<file path="config.mk">
export PLATFORM = asap7
export DESIGN_NAME = wb_burst_master_flat
export DESIGN_NICKNAME = d
export VERILOG_FILES = /design/src/rtl/wb_burst_master_if.sv /design/src/rtl/wb_burst_master.sv /design/src/flat_wrapper.sv
export SDC_FILE = /design/constraint.sdc
export NUM_CORES = 1
export LEC_CHECK = 0
export BUFFER_PORTS_ARGS = -buffer_cell BUFx4_ASAP7_75t_R
export CAP_MARGIN = 20
export CELL_PAD_IN_SITES_DETAIL_PLACEMENT = 0
export CELL_PAD_IN_SITES_GLOBAL_PLACEMENT = 1
export CORE_ASPECT_RATIO = 0.8
export CORE_MARGIN = 1.2
export CORE_UTILIZATION = 36
export CORNER = BC
export CTS_CLUSTER_SIZE = 24
export DETAILED_ROUTE_END_ITERATION = 12
export PLACE_DENSITY = 0.82
export SLEW_MARGIN = 10
export SYNTH_ARGS = -nofsm -noshare
export SYNTH_HDL_FRONTEND = slang
export SYNTH_SLANG_ARGS = --single-unit
export TNS_END_PERCENT = 100
</file>
<file path="constraint.sdc">
# times in ps, capacitances in fF
create_clock -name clk -period 400 [get_ports clk]
set_input_delay 20 -clock clk [delete_from_list [all_inputs] [get_ports clk]]
set_output_delay 20 -clock clk [all_outputs]
set_load 0.5 [all_outputs]
</file>
<file path="src/rtl/wb_burst_master_if.sv">
`default_nettype none
// ============================================================================
// Module      : wb_burst_master_if
// Description : Wishbone B4 pipelined bus bundle between one initiator and
//               one target. The master modport is the initiator side.
// Revision    : 1.0 - initial release
// ============================================================================
interface wb_burst_master_if;
  logic        cyc;
  logic        stb;
  logic        we;
  logic [31:0] adr;
  logic [3:0]  sel;
  logic [31:0] dat_o;
  logic [31:0] dat_i;
  logic        ack;
  logic        err;
  logic        stall;

  modport master (
    output cyc, stb, we, adr, sel, dat_o,
    input  dat_i, ack, err, stall
  );

  modport slave (
    input  cyc, stb, we, adr, sel, dat_o,
    output dat_i, ack, err, stall
  );
endinterface
`default_nettype wire

</file>
<file path="src/rtl/wb_burst_master.sv">
`default_nettype none
// ============================================================================
// Module      : wb_burst_master
// Description : Wishbone B4 pipelined initiator. Turns one local command into
//               a burst of single-word transfers at incrementing addresses,
//               keeps a bounded number of requests in flight, honours STALL
//               and reports completion with an error summary.
// Revision    : 1.0 - initial release
// ============================================================================
module wb_burst_master #(
  parameter int MAX_LEN         = 16,
  parameter int MAX_OUTSTANDING = 4,
  parameter int LEN_W           = $clog2(MAX_LEN + 1)
) (
  input  logic              clk,
  input  logic              rst,
  input  logic              cmd_valid,
  output logic              cmd_ready,
  input  logic              cmd_we,
  input  logic [31:0]       cmd_adr,
  input  logic [3:0]        cmd_sel,
  input  logic [LEN_W-1:0]  cmd_len,
  input  logic              wr_valid,
  output logic              wr_ready,
  input  logic [31:0]       wr_data,
  output logic              rd_valid,
  output logic [31:0]       rd_data,
  output logic              done,
  output logic              done_err,
  wb_burst_master_if.master wb
);

  localparam int               OUT_W     = $clog2(MAX_OUTSTANDING + 1);
  localparam logic [LEN_W-1:0] MAX_LEN_C = LEN_W'(MAX_LEN);
  localparam logic [OUT_W-1:0] MAX_OUT_C = OUT_W'(MAX_OUTSTANDING);

  typedef enum logic [1:0] {
    IDLE  = 2'd0,
    ISSUE = 2'd1,
    DRAIN = 2'd2
  } state_t;

  state_t             state_q, state_d;
  logic               we_q, we_d;
  logic [31:0]        adr_q, adr_d;          // address of the next beat
  logic [3:0]         sel_q, sel_d;
  logic [LEN_W-1:0]   len_q, len_d;
  logic [LEN_W-1:0]   issued_q, issued_d;
  logic [OUT_W-1:0]   outstanding_q, outstanding_d;
  logic               err_seen_q, err_seen_d;
  logic               done_q, done_d;
  logic               done_err_q, done_err_d;

  logic               cyc;
  logic               stb;
  logic               accept;
  logic               resp;
  logic [LEN_W-1:0]   len_sat;

  assign len_sat = (cmd_len > MAX_LEN_C) ? MAX_LEN_C : cmd_len;

  // Bus cycle is open for the whole command; a strobe needs a free slot,
  // remaining beats, no prior error and, for writes, data on hand.
  assign cyc    = (state_q != IDLE);
  assign stb    = (state_q == ISSUE) && (issued_q < len_q) &&
                  (outstanding_q < MAX_OUT_C) && !err_seen_q &&
                  (!we_q || wr_valid);
  assign accept = stb && !wb.stall;
  // Responses with nothing outstanding are stray and ignored.
  assign resp   = cyc && (wb.ack || wb.err) && (outstanding_q != '0);

  assign cmd_ready = (state_q == IDLE);
  assign wr_ready  = accept && we_q;
  assign rd_valid  = wb.ack && cyc && !we_q;
  assign rd_data   = wb.dat_i;
  assign done      = done_q;
  assign done_err  = done_err_q;

  assign wb.cyc   = cyc;
  assign wb.stb   = stb;
  assign wb.we    = cyc && we_q;
  assign wb.sel   = cyc ? sel_q : 4'h0;
  assign wb.adr   = cyc ? adr_q : 32'h0;
  assign wb.dat_o = stb ? wr_data : 32'h0;

  // Next-state and counter update for the command/issue/drain sequence.
  always_comb begin
    state_d       = state_q;
    we_d          = we_q;
    adr_d         = adr_q;
    sel_d         = sel_q;
    len_d         = len_q;
    issued_d      = issued_q;
    outstanding_d = outstanding_q;
    err_seen_d    = err_seen_q;
    done_d        = 1'b0;
    done_err_d    = 1'b0;

    case (state_q)
      IDLE: begin
        if (cmd_valid) begin
          we_d          = cmd_we;
          adr_d         = cmd_adr;
          sel_d         = cmd_sel;
          len_d         = len_sat;
          issued_d      = '0;
          outstanding_d = '0;
          err_seen_d    = 1'b0;
          // A zero-length command completes without touching the bus.
          if (len_sat == '0) begin
            done_d = 1'b1;
          end else begin
            state_d = ISSUE;
          end
        end
      end

      ISSUE, DRAIN: begin
        if (accept) begin
          issued_d = issued_q + LEN_W'(1);
          adr_d    = adr_q + 32'd4;
        end
        case ({accept, resp})
          2'b10:   outstanding_d = outstanding_q + OUT_W'(1);
          2'b01:   outstanding_d = outstanding_q - OUT_W'(1);
          default: outstanding_d = outstanding_q;
        endcase
        if (resp && wb.err) begin
          err_seen_d = 1'b1;
        end
        if ((state_q == ISSUE) && ((issued_d == len_q) || err_seen_d)) begin
          state_d = DRAIN;
        end
        // Close the cycle once the last response has been taken.
        if ((state_d == DRAIN) && (outstanding_d == '0)) begin
          state_d    = IDLE;
          done_d     = 1'b1;
          done_err_d = err_seen_d;
        end
      end

      default: state_d = IDLE;
    endcase
  end

  // State and counter registers; reset abandons any burst in progress.
  always_ff @(posedge clk) begin
    if (rst) begin
      state_q       <= IDLE;
      we_q          <= 1'b0;
      adr_q         <= 32'h0;
      sel_q         <= 4'h0;
      len_q         <= '0;
      issued_q      <= '0;
      outstanding_q <= '0;
      err_seen_q    <= 1'b0;
      done_q        <= 1'b0;
      done_err_q    <= 1'b0;
    end else begin
      state_q       <= state_d;
      we_q          <= we_d;
      adr_q         <= adr_d;
      sel_q         <= sel_d;
      len_q         <= len_d;
      issued_q      <= issued_d;
      outstanding_q <= outstanding_d;
      err_seen_q    <= err_seen_d;
      done_q        <= done_d;
      done_err_q    <= done_err_d;
    end
  end

endmodule
`default_nettype wire
</file>
<file path="src/flat_wrapper.sv">
// flat-port wrapper written by rule: the top's interface ports become plain ports
module wb_burst_master_flat 
#(
  parameter int MAX_LEN         = 16,
  parameter int MAX_OUTSTANDING = 4,
  parameter int LEN_W           = $clog2(MAX_LEN + 1)
)
  (clk, rst, cmd_valid, cmd_ready, cmd_we, cmd_adr, cmd_sel, cmd_len, wr_valid, wr_ready, wr_data, rd_valid, rd_data, done, done_err, wb_cyc, wb_stb, wb_we, wb_adr, wb_sel, wb_dat_o, wb_dat_i, wb_ack, wb_err, wb_stall);
  wb_burst_master_if wb_i ();
  input  logic clk;
  input  logic rst;
  input  logic cmd_valid;
  output logic cmd_ready;
  input  logic cmd_we;
  input  logic [31:0] cmd_adr;
  input  logic [3:0] cmd_sel;
  input  logic [LEN_W-1:0] cmd_len;
  input  logic wr_valid;
  output logic wr_ready;
  input  logic [31:0] wr_data;
  output logic rd_valid;
  output logic [31:0] rd_data;
  output logic done;
  output logic done_err;
  output wire logic [$bits(wb_i.cyc)-1:0] wb_cyc;
  output wire logic [$bits(wb_i.stb)-1:0] wb_stb;
  output wire logic [$bits(wb_i.we)-1:0] wb_we;
  output wire logic [$bits(wb_i.adr)-1:0] wb_adr;
  output wire logic [$bits(wb_i.sel)-1:0] wb_sel;
  output wire logic [$bits(wb_i.dat_o)-1:0] wb_dat_o;
  input wire logic [$bits(wb_i.dat_i)-1:0] wb_dat_i;
  input wire logic [$bits(wb_i.ack)-1:0] wb_ack;
  input wire logic [$bits(wb_i.err)-1:0] wb_err;
  input wire logic [$bits(wb_i.stall)-1:0] wb_stall;
  assign wb_cyc = wb_i.cyc;
  assign wb_stb = wb_i.stb;
  assign wb_we = wb_i.we;
  assign wb_adr = wb_i.adr;
  assign wb_sel = wb_i.sel;
  assign wb_dat_o = wb_i.dat_o;
  assign wb_i.dat_i = wb_dat_i;
  assign wb_i.ack = wb_ack;
  assign wb_i.err = wb_err;
  assign wb_i.stall = wb_stall;
  wb_burst_master #(.MAX_LEN(MAX_LEN), .MAX_OUTSTANDING(MAX_OUTSTANDING), .LEN_W(LEN_W)) u_core (.clk(clk), .rst(rst), .cmd_valid(cmd_valid), .cmd_ready(cmd_ready), .cmd_we(cmd_we), .cmd_adr(cmd_adr), .cmd_sel(cmd_sel), .cmd_len(cmd_len), .wr_valid(wr_valid), .wr_ready(wr_ready), .wr_data(wr_data), .rd_valid(rd_valid), .rd_data(rd_data), .done(done), .done_err(done_err), .wb(wb_i));
endmodule
</file>
==> results.json, run 1 <==
{
  "yosysMostFrequentCell": "AND2x2",
  "core_um2": 164,
  "ff2ff_path_depth": 8,
  "clockRootBuffer": "BUFx4",
  "cts_buffers": 5,
  "syn_inst": 546,
  "worst_slew_pin_slew_ps": 184,
  "drt-initial-drc-count": 114,
  "crit_chain": "OR5x1 -> OR3x1 -> OR4x1 -> OR4x2 -> OR2x6 -> OR3x1 -> NAND3x1 -> AND3x2",
  "startpoint": "u_core.adr_q[2]",
  "peakVddDrop_v": 0.00265,
  "r2r-end": "u_core.adr_q[31]",
  "synth_top_flop_cell": "DFFHQNx1",
  "wl_m3_um": 748,
  "wl_m4_um": 183,
  "die-area_um2": 238,
  "critPathMostFrequentCell": "OR3x1",
  "synth_area_per_cell_um2": 0.111,
  "yosys-top-cells-count": "AND2x2, BUFx2, DFFHQNx1, INVx1, AO21x1",
  "r2r_setup_slack_ps": 73,
  "layout_min_cycle_time_ps": 327,
  "cp-start-kind": "flop",
  "wl_m2_um": 570,
  "fmax_mhz": 3050,
  "finalHoldViolCount": 0,
  "slowest_delay_ps": 55,
  "leakagePower_uw": 0.0499,
  "routed_via_density": 7.32,
  "totalNegativeSetupSlack_ps": 0,
  "antenna_cells": 0,
  "cp.arrival_ps": 365,
  "rsz0062_at_grt": "no",
  "worstSetupPathType": "flop to flop",
  "slew_headroom_pct": 42.5,
  "gp_congestion": 0.575,
  "place_hpwl_um": 1250,
  "outcome": "completed",
  "die_w_um": 16.9,
  "cts_resized": 0,
  "ys_ff_latch": 55,
  "grt_usage_pct": 8.25,
  "num_rows": 42,
  "clock_sinks": 55,
  "endpoint_kind": "flop",
  "fin_cells": 737,
  "worst_slack_ps": 72.5,
  "grt.overflow.total": 0,
  "grt_max_degree": 44,
  "ys_seq_area_share_pct": 26.4,
  "top_level_ports": 221,
  "yosysTopAreaCellShare_pct": 26.4,
  "ant_nets": 0,
  "period_share_pct": 81.9,
  "min_path_type": "primary input to flop",
  "drc": 0,
  "p_per_area_nw_per_um2": 7720,
  "drv_slew": 0,
  "maxCapViolCount": 0,
  "rr_startpoint": "u_core.adr_q[2]",
  "grt_pass1_wl_um": 2530,
  "portBuffers": 156,
  "post-place-ws_ps": 72.7,
  "cts_setup_buffers": 0,
  "area_growth_pct": 24.5,
  "cp.required_ps": 437,
  "fin_nets": 767,
  "cp_slowest_cell": "DFFHQNx1",
  "postSynthNetCount": 660,
  "skew_ps": 3.93,
  "clockBufferDepth": 2,
  "endpoint": "u_core.adr_q[31]",
  "async_reset_ff_share_pct": 0,
  "wl_per_cell_um": 2.23,
  "synth_area_leader_cell": "DFFHQNx1",
  "firstDrtPassIters": 4,
  "drive_gt1_share_pct": 47.8,
  "setup_violations": 0,
  "wl_um": 1650,
  "clkTransAtPathRegs_ps": 23,
  "cts_tree": "built",
  "insertion_delay_ps": 46,
  "vias": 5398,
  "dp.cells": 721,
  "yosysWarnings": 1,
  "critical_path.max_fanout": 10,
  "synth_area_leaders": "DFFHQNx1, AND2x2, BUFx2",
  "ys_types": 39,
  "syn-cell-area_um2": 60.8,
  "h-tree-depth": 2,
  "grt_pass1_vias": 5140,
  "start_util_pct": 37.1,
  "dieHeight_um": 14.0
}
cell usage in the layout (no fill, tap or decap), types with 13 or more instances in the layout:
cell type  netlist  final
AND2x2          74     74
AND3x1          16     16
AO21x1          45     45
AO32x1          13     13
AOI21x1         14     14
BUFx4            0    161
DFFHQNx1        55     55
INVx1           55     55
NAND2x1         26     26
NOR2x1          37     37
OA211x2         17     17
OA21x2          23     23
OR3x1           19     19
OR4x1           15     15
routing by layer:
| metal | track usage (%) | share of wire [%] |
|---|---|---|
| M4 | 3.18 | 11 |
| M6 | 0.371 | 0.30 |
| M5 | 3.79 | 8.3 |
| M2 | 17.6 | 35 |
| M3 | 15.6 | 45 |
| M7 | 0 | 0 |
final cells by class:
cell class	instances	area (um^2)
fillers	873	88.4
clock buffers	7	0.860
inverters	55	2.41
repair buffers	170	17.0
well taps	84	2.45
flip-flops and latches	55	16.0
multi-input cells	366	37.0
flip-flops by register name (all words and copies together), names as in the netlist, 2 cells and up:
| name | flops |
|---|---|
| u_core.issued_q | 5 |
| u_core.len_q | 5 |
| u_core.outstanding_q | 3 |
| u_core.adr_q | 32 |
| u_core.state_q | 2 |
| u_core.sel_q | 4 |
report_power, final:
| group | switching, uW | total, uW | leakage, uW | internal (uW) |
|---|---|---|---|---|
| clock | 67.3 | 121 | 0.000696 | 53.2 |
| sequential | 21.4 | 252 | 0.00895 | 231 |
| combinational | 95.0 | 212 | 0.0402 | 117 |
| total | 184 | 585 | 0.0499 | 401 |
stage by stage:
stage | area (um^2) | total power (uW) | hold slack [ps] | util, %
3_5_place_dp | 74.2 | 470 | 40.0 | 45.2
5_1_grt | 75.7 | 602 | 1.69 | 46.2
3_3_place_gp | 74.2 | 468 | 40.0 | 45.2
2_1_floorplan | 60.8 | 411 | 27.8 | -
4_1_cts | 75.7 | 586 | 2.53 | 46.2
6_report | 75.7 | 585 | 3.51 | 46.2
worst min-delay path by stage:
stage / from / end / cells after the start
6_report: cmd_adr[20] / u_core.adr_q[20] / 3
5_1_grt: cmd_adr[20] / u_core.adr_q[20] / 3
3_5_place_dp: wb_dat_i[19] / rd_data[19] / 0
2_1_floorplan: cmd_adr[29] / u_core.adr_q[29] / 2
4_1_cts: cmd_adr[20] / u_core.adr_q[20] / 3
3_3_place_gp: wb_dat_i[19] / rd_data[19] / 0
worst max-delay path, delay by kind of cell, from the launching register on:
kind / cells / cell delay (ps)
AND/OR/NAND/NOR: 8 / 260
flip-flops: 1 / 55
what timing repair did:
action,CTS,global route
hold buffers,9,0
setup endpoints to repair,0,0
endpoints found under the hold margin,13,0
logic make-up after synthesis:
family                   Yosys count  synth area share (%)
buffers and inverters            125                  12.9
XOR/XNOR                           4                  1.05
flip-flops                        55                  26.4
adder cells (fa/ha/maj)            1                 0.335
AND/OR/NAND/NOR                  213                  32.5
AO/OA/AOI/OAI                    148                  26.9
(Power assumes the default switching activity.)
==> run 2: changes to the inputs <==
--- a/config.mk
+++ b/config.mk
@@ -5,17 +5,18 @@
 export SDC_FILE = /design/constraint.sdc
 export NUM_CORES = 1
 export LEC_CHECK = 0
+export ABC_AREA = 1
 export BUFFER_PORTS_ARGS = -buffer_cell BUFx4_ASAP7_75t_R
 export CAP_MARGIN = 20
 export CELL_PAD_IN_SITES_DETAIL_PLACEMENT = 0
 export CELL_PAD_IN_SITES_GLOBAL_PLACEMENT = 1
 export CORE_ASPECT_RATIO = 0.8
 export CORE_MARGIN = 1.2
-export CORE_UTILIZATION = 36
+export CORE_UTILIZATION = 33
 export CORNER = BC
 export CTS_CLUSTER_SIZE = 24
 export DETAILED_ROUTE_END_ITERATION = 12
-export PLACE_DENSITY = 0.82
+export PLACE_DENSITY = 0.78
 export SLEW_MARGIN = 10
 export SYNTH_ARGS = -nofsm -noshare
 export SYNTH_HDL_FRONTEND = slang
==> constraint.sdc (replaced) <==
# times in ps, capacitances in fF
create_clock -name clk -period 280 [get_ports clk]
set_input_delay 14 -clock clk [delete_from_list [all_inputs] [get_ports clk]]
set_output_delay 14 -clock clk [all_outputs]
set_load 0.5 [all_outputs]
==> run 2 against run 1 <==
  * Combinational power increased by 71%
  * Utilization decreased by 1.7 points
  * Global-route usage decreased by 0.92 points
  * Critical path depth increased by 3
  * Critical endpoint unchanged
  * Clock-buffer cell count decreased by 1
  * Synthesized cell count increased by 5.7%
==> results.json, run 2 <==
{
  "wl_per_cell_um": 2.01,
  "grt.overflow.total": 0,
  "cts_buffers": 5,
  "rsz0062_at_grt": "yes",
  "async_reset_ff_share_pct": 0,
  "core_um2": 189,
  "drc": 0,
  "setup_violations": 0,
  "period_share_pct": 96.6,
  "crit_chain": "NOR2x1 -> NAND3x2 -> NOR3x1 -> NAND3x1 -> NOR3x2 -> NAND3x2 -> NOR2x1 -> AND2x2 -> XOR2x2 -> OAI21x1 -> AOI21x1",
  "slew_headroom_pct": 60.0,
  "drive_gt1_share_pct": 44.9,
  "syn-cell-area_um2": 64.4,
  "min_path_type": "primary input to flop",
  "vias": 5404,
  "clockBufferDepth": 2,
  "start_util_pct": 34.1,
  "largest_registers": "u_core.adr_q (32), u_core.issued_q (5), u_core.len_q (5)",
  "routed_via_density": 6.57,
  "largest_register": "u_core.adr_q",
  "p_per_area_nw_per_um2": 10400,
  "top_level_ports": 221,
  "die-area_um2": 268,
  "postSynthNetCount": 691,
  "gp_congestion": 0.536,
  "critical_path.max_fanout": 6,
  "num_rows": 45,
  "largest_reg_flops": 32,
  "grt_max_degree": 39,
  "dieHeight_um": 14.9,
  "ys_types": 35,
  "antenna_cells": 0,
  "ys_seq_area_share_pct": 24.9,
  "clockRootBuffer": "BUFx4",
  "leakagePower_uw": 0.0549,
  "whs_ps": 0.847,
  "fin_nets": 846,
  "layout_min_cycle_time_ps": 271,
  "yosysTopAreaCellShare_pct": 24.9,
  "cp.required_ps": 315,
  "post-place-ws_ps": 5.37,
  "drv_slew": 0,
  "grt_usage_pct": 7.33,
  "area_growth_pct": 30.3,
  "yosysMostFrequentCell": "NOR2x1",
  "syn_inst": 577,
  "outcome": "completed",
  "cp_slowest_cell": "DFFHQNx1",
  "firstDrtPassIters": 4,
  "cts_tree": "built",
  "worst_slew_pin_slew_ps": 128,
  "totalNegativeSetupSlack_ps": 0,
  "skew_ps": 3.66,
  "h-tree-depth": 2,
  "mostFrequentLayoutCell": "BUFx4",
  "synth_area_per_cell_um2": 0.112,
  "ys_ff_latch": 55,
  "grt_pass1_vias": 5209,
  "clkTransAtPathRegs_ps": 24,
  "wl_um": 1650,
  "final_cell_mix": "BUFx4, NOR2x1, INVx1",
  "ant_nets": 0,
  "cp-start-kind": "flop",
  "cp.arrival_ps": 305,
  "synth_top_flop_cell": "DFFHQNx1",
  "endpoint_kind": "flop",
  "drt-initial-drc-count": 90,
  "synth_area_leaders": "DFFHQNx1, NOR2x1, NAND2x1",
  "clock_sinks": 55,
  "place_hpwl_um": 1300,
  "finalHoldViolCount": 0,
  "maxCapViolCount": 0,
  "worst_slack_ps": 9.41,
  "finalPower_uw": 877,
  "grt_pass1_wl_um": 2600,
  "synth_area_leader_cell": "DFFHQNx1",
  "worstSetupPathType": "flop to flop",
  "portBuffers": 156,
  "yosys-top-cells-count": "NOR2x1, INVx1, BUFx2",
  "slowest_delay_ps": 44,
  "fmax_mhz": 3700,
  "insertion_delay_ps": 47,
  "peakVddDrop_v": 0.00314,
  "r2r_setup_slack_ps": 9,
  "post-route-util_pct": 44.4,
  "die_w_um": 18.0,
  "yosysWarnings": 1
}
==> run 2: cell count changes after synthesis, sizes merged, moves of 8 or more <==
cell and delta:
NAND3 +9, XOR2 +8, AO21 -8, AO32 -12, OR3 -21, NOR2 +43
AND3 +30, AOI21 +9, AND2 -43, OR4 -17, INV +14, NAND2 +30
==> run 2: logic make-up after synthesis <==
logic type	count (synthesis)	synth area share, %
fa+ha+maj	1	0.317
simple gates	240	36.1
buf+inv	132	12.2
xor+xnor	9	2.24
compound gates	140	24.2
flops	55	24.9
==> run 2: final timing paths <==
check / start / end / cells past startpoint
worst max register to register: u_core.adr_q[5] / u_core.adr_q[31] / 11
worst max-delay path: u_core.adr_q[5] / u_core.adr_q[31] / 11
worst min-delay path: cmd_adr[8] / u_core.adr_q[8] / 4
worst min register to register: u_core.adr_q[20] / u_core.adr_q[20] / 1
==> run 2: report_power, final <==
| part | switching [uW] | internal, uW | total, uW |
|---|---|---|---|
| registers | 26.7 | 332 | 359 |
| clock network | 103 | 51.9 | 155 |
| logic | 178 | 186 | 363 |
==> run 2: through the flow <==
stage | area (um^2) | instances
finish | 84.0 | 823
global route | 84.0 | 823
CTS | 82.6 | 811
detailed placement | 80.5 | 784
global placement | 80.5 | 784
floorplan | 64.4 | 577
==> run 2: what timing repair did <==
action	CTS	global route
setup buffers	0	11
endpoints found under the hold margin	24	1
gates resized for setup	0	4
hold buffers	19	1
setup endpoints to repair	0	6
==> run 2: worst max-delay path: cells and delay by family (launching register included) <==
kind / cells / cell delay (ps)
AO/OA/AOI/OAI: 2 / 17
flip-flops: 1 / 44
AND/OR/NAND/NOR: 8 / 171
XOR/XNOR: 1 / 24
==> run 2: per-layer routing <==
layer | track usage, % | vias up | routed length (um)
M4 | 2.64 | 117 | 163
M2 | 17.6 | 2813 | 698
M5 | 2.12 | 14 | 69
M7 | 0 | - | 0
M6 | 0.166 | 0 | 1
M3 | 13.3 | 298 | 718
M1 | - | 2162 | -
==> run 2: layout make-up <==
class	instances	area, um^2
clock buffer	6	0.583
timing repair buffer	211	20.6
inverter	69	3.12
clock inverter	2	0.146
tap	90	2.62
multi-input combinational	390	40.8
sequential	55	16.1
fill	958	105
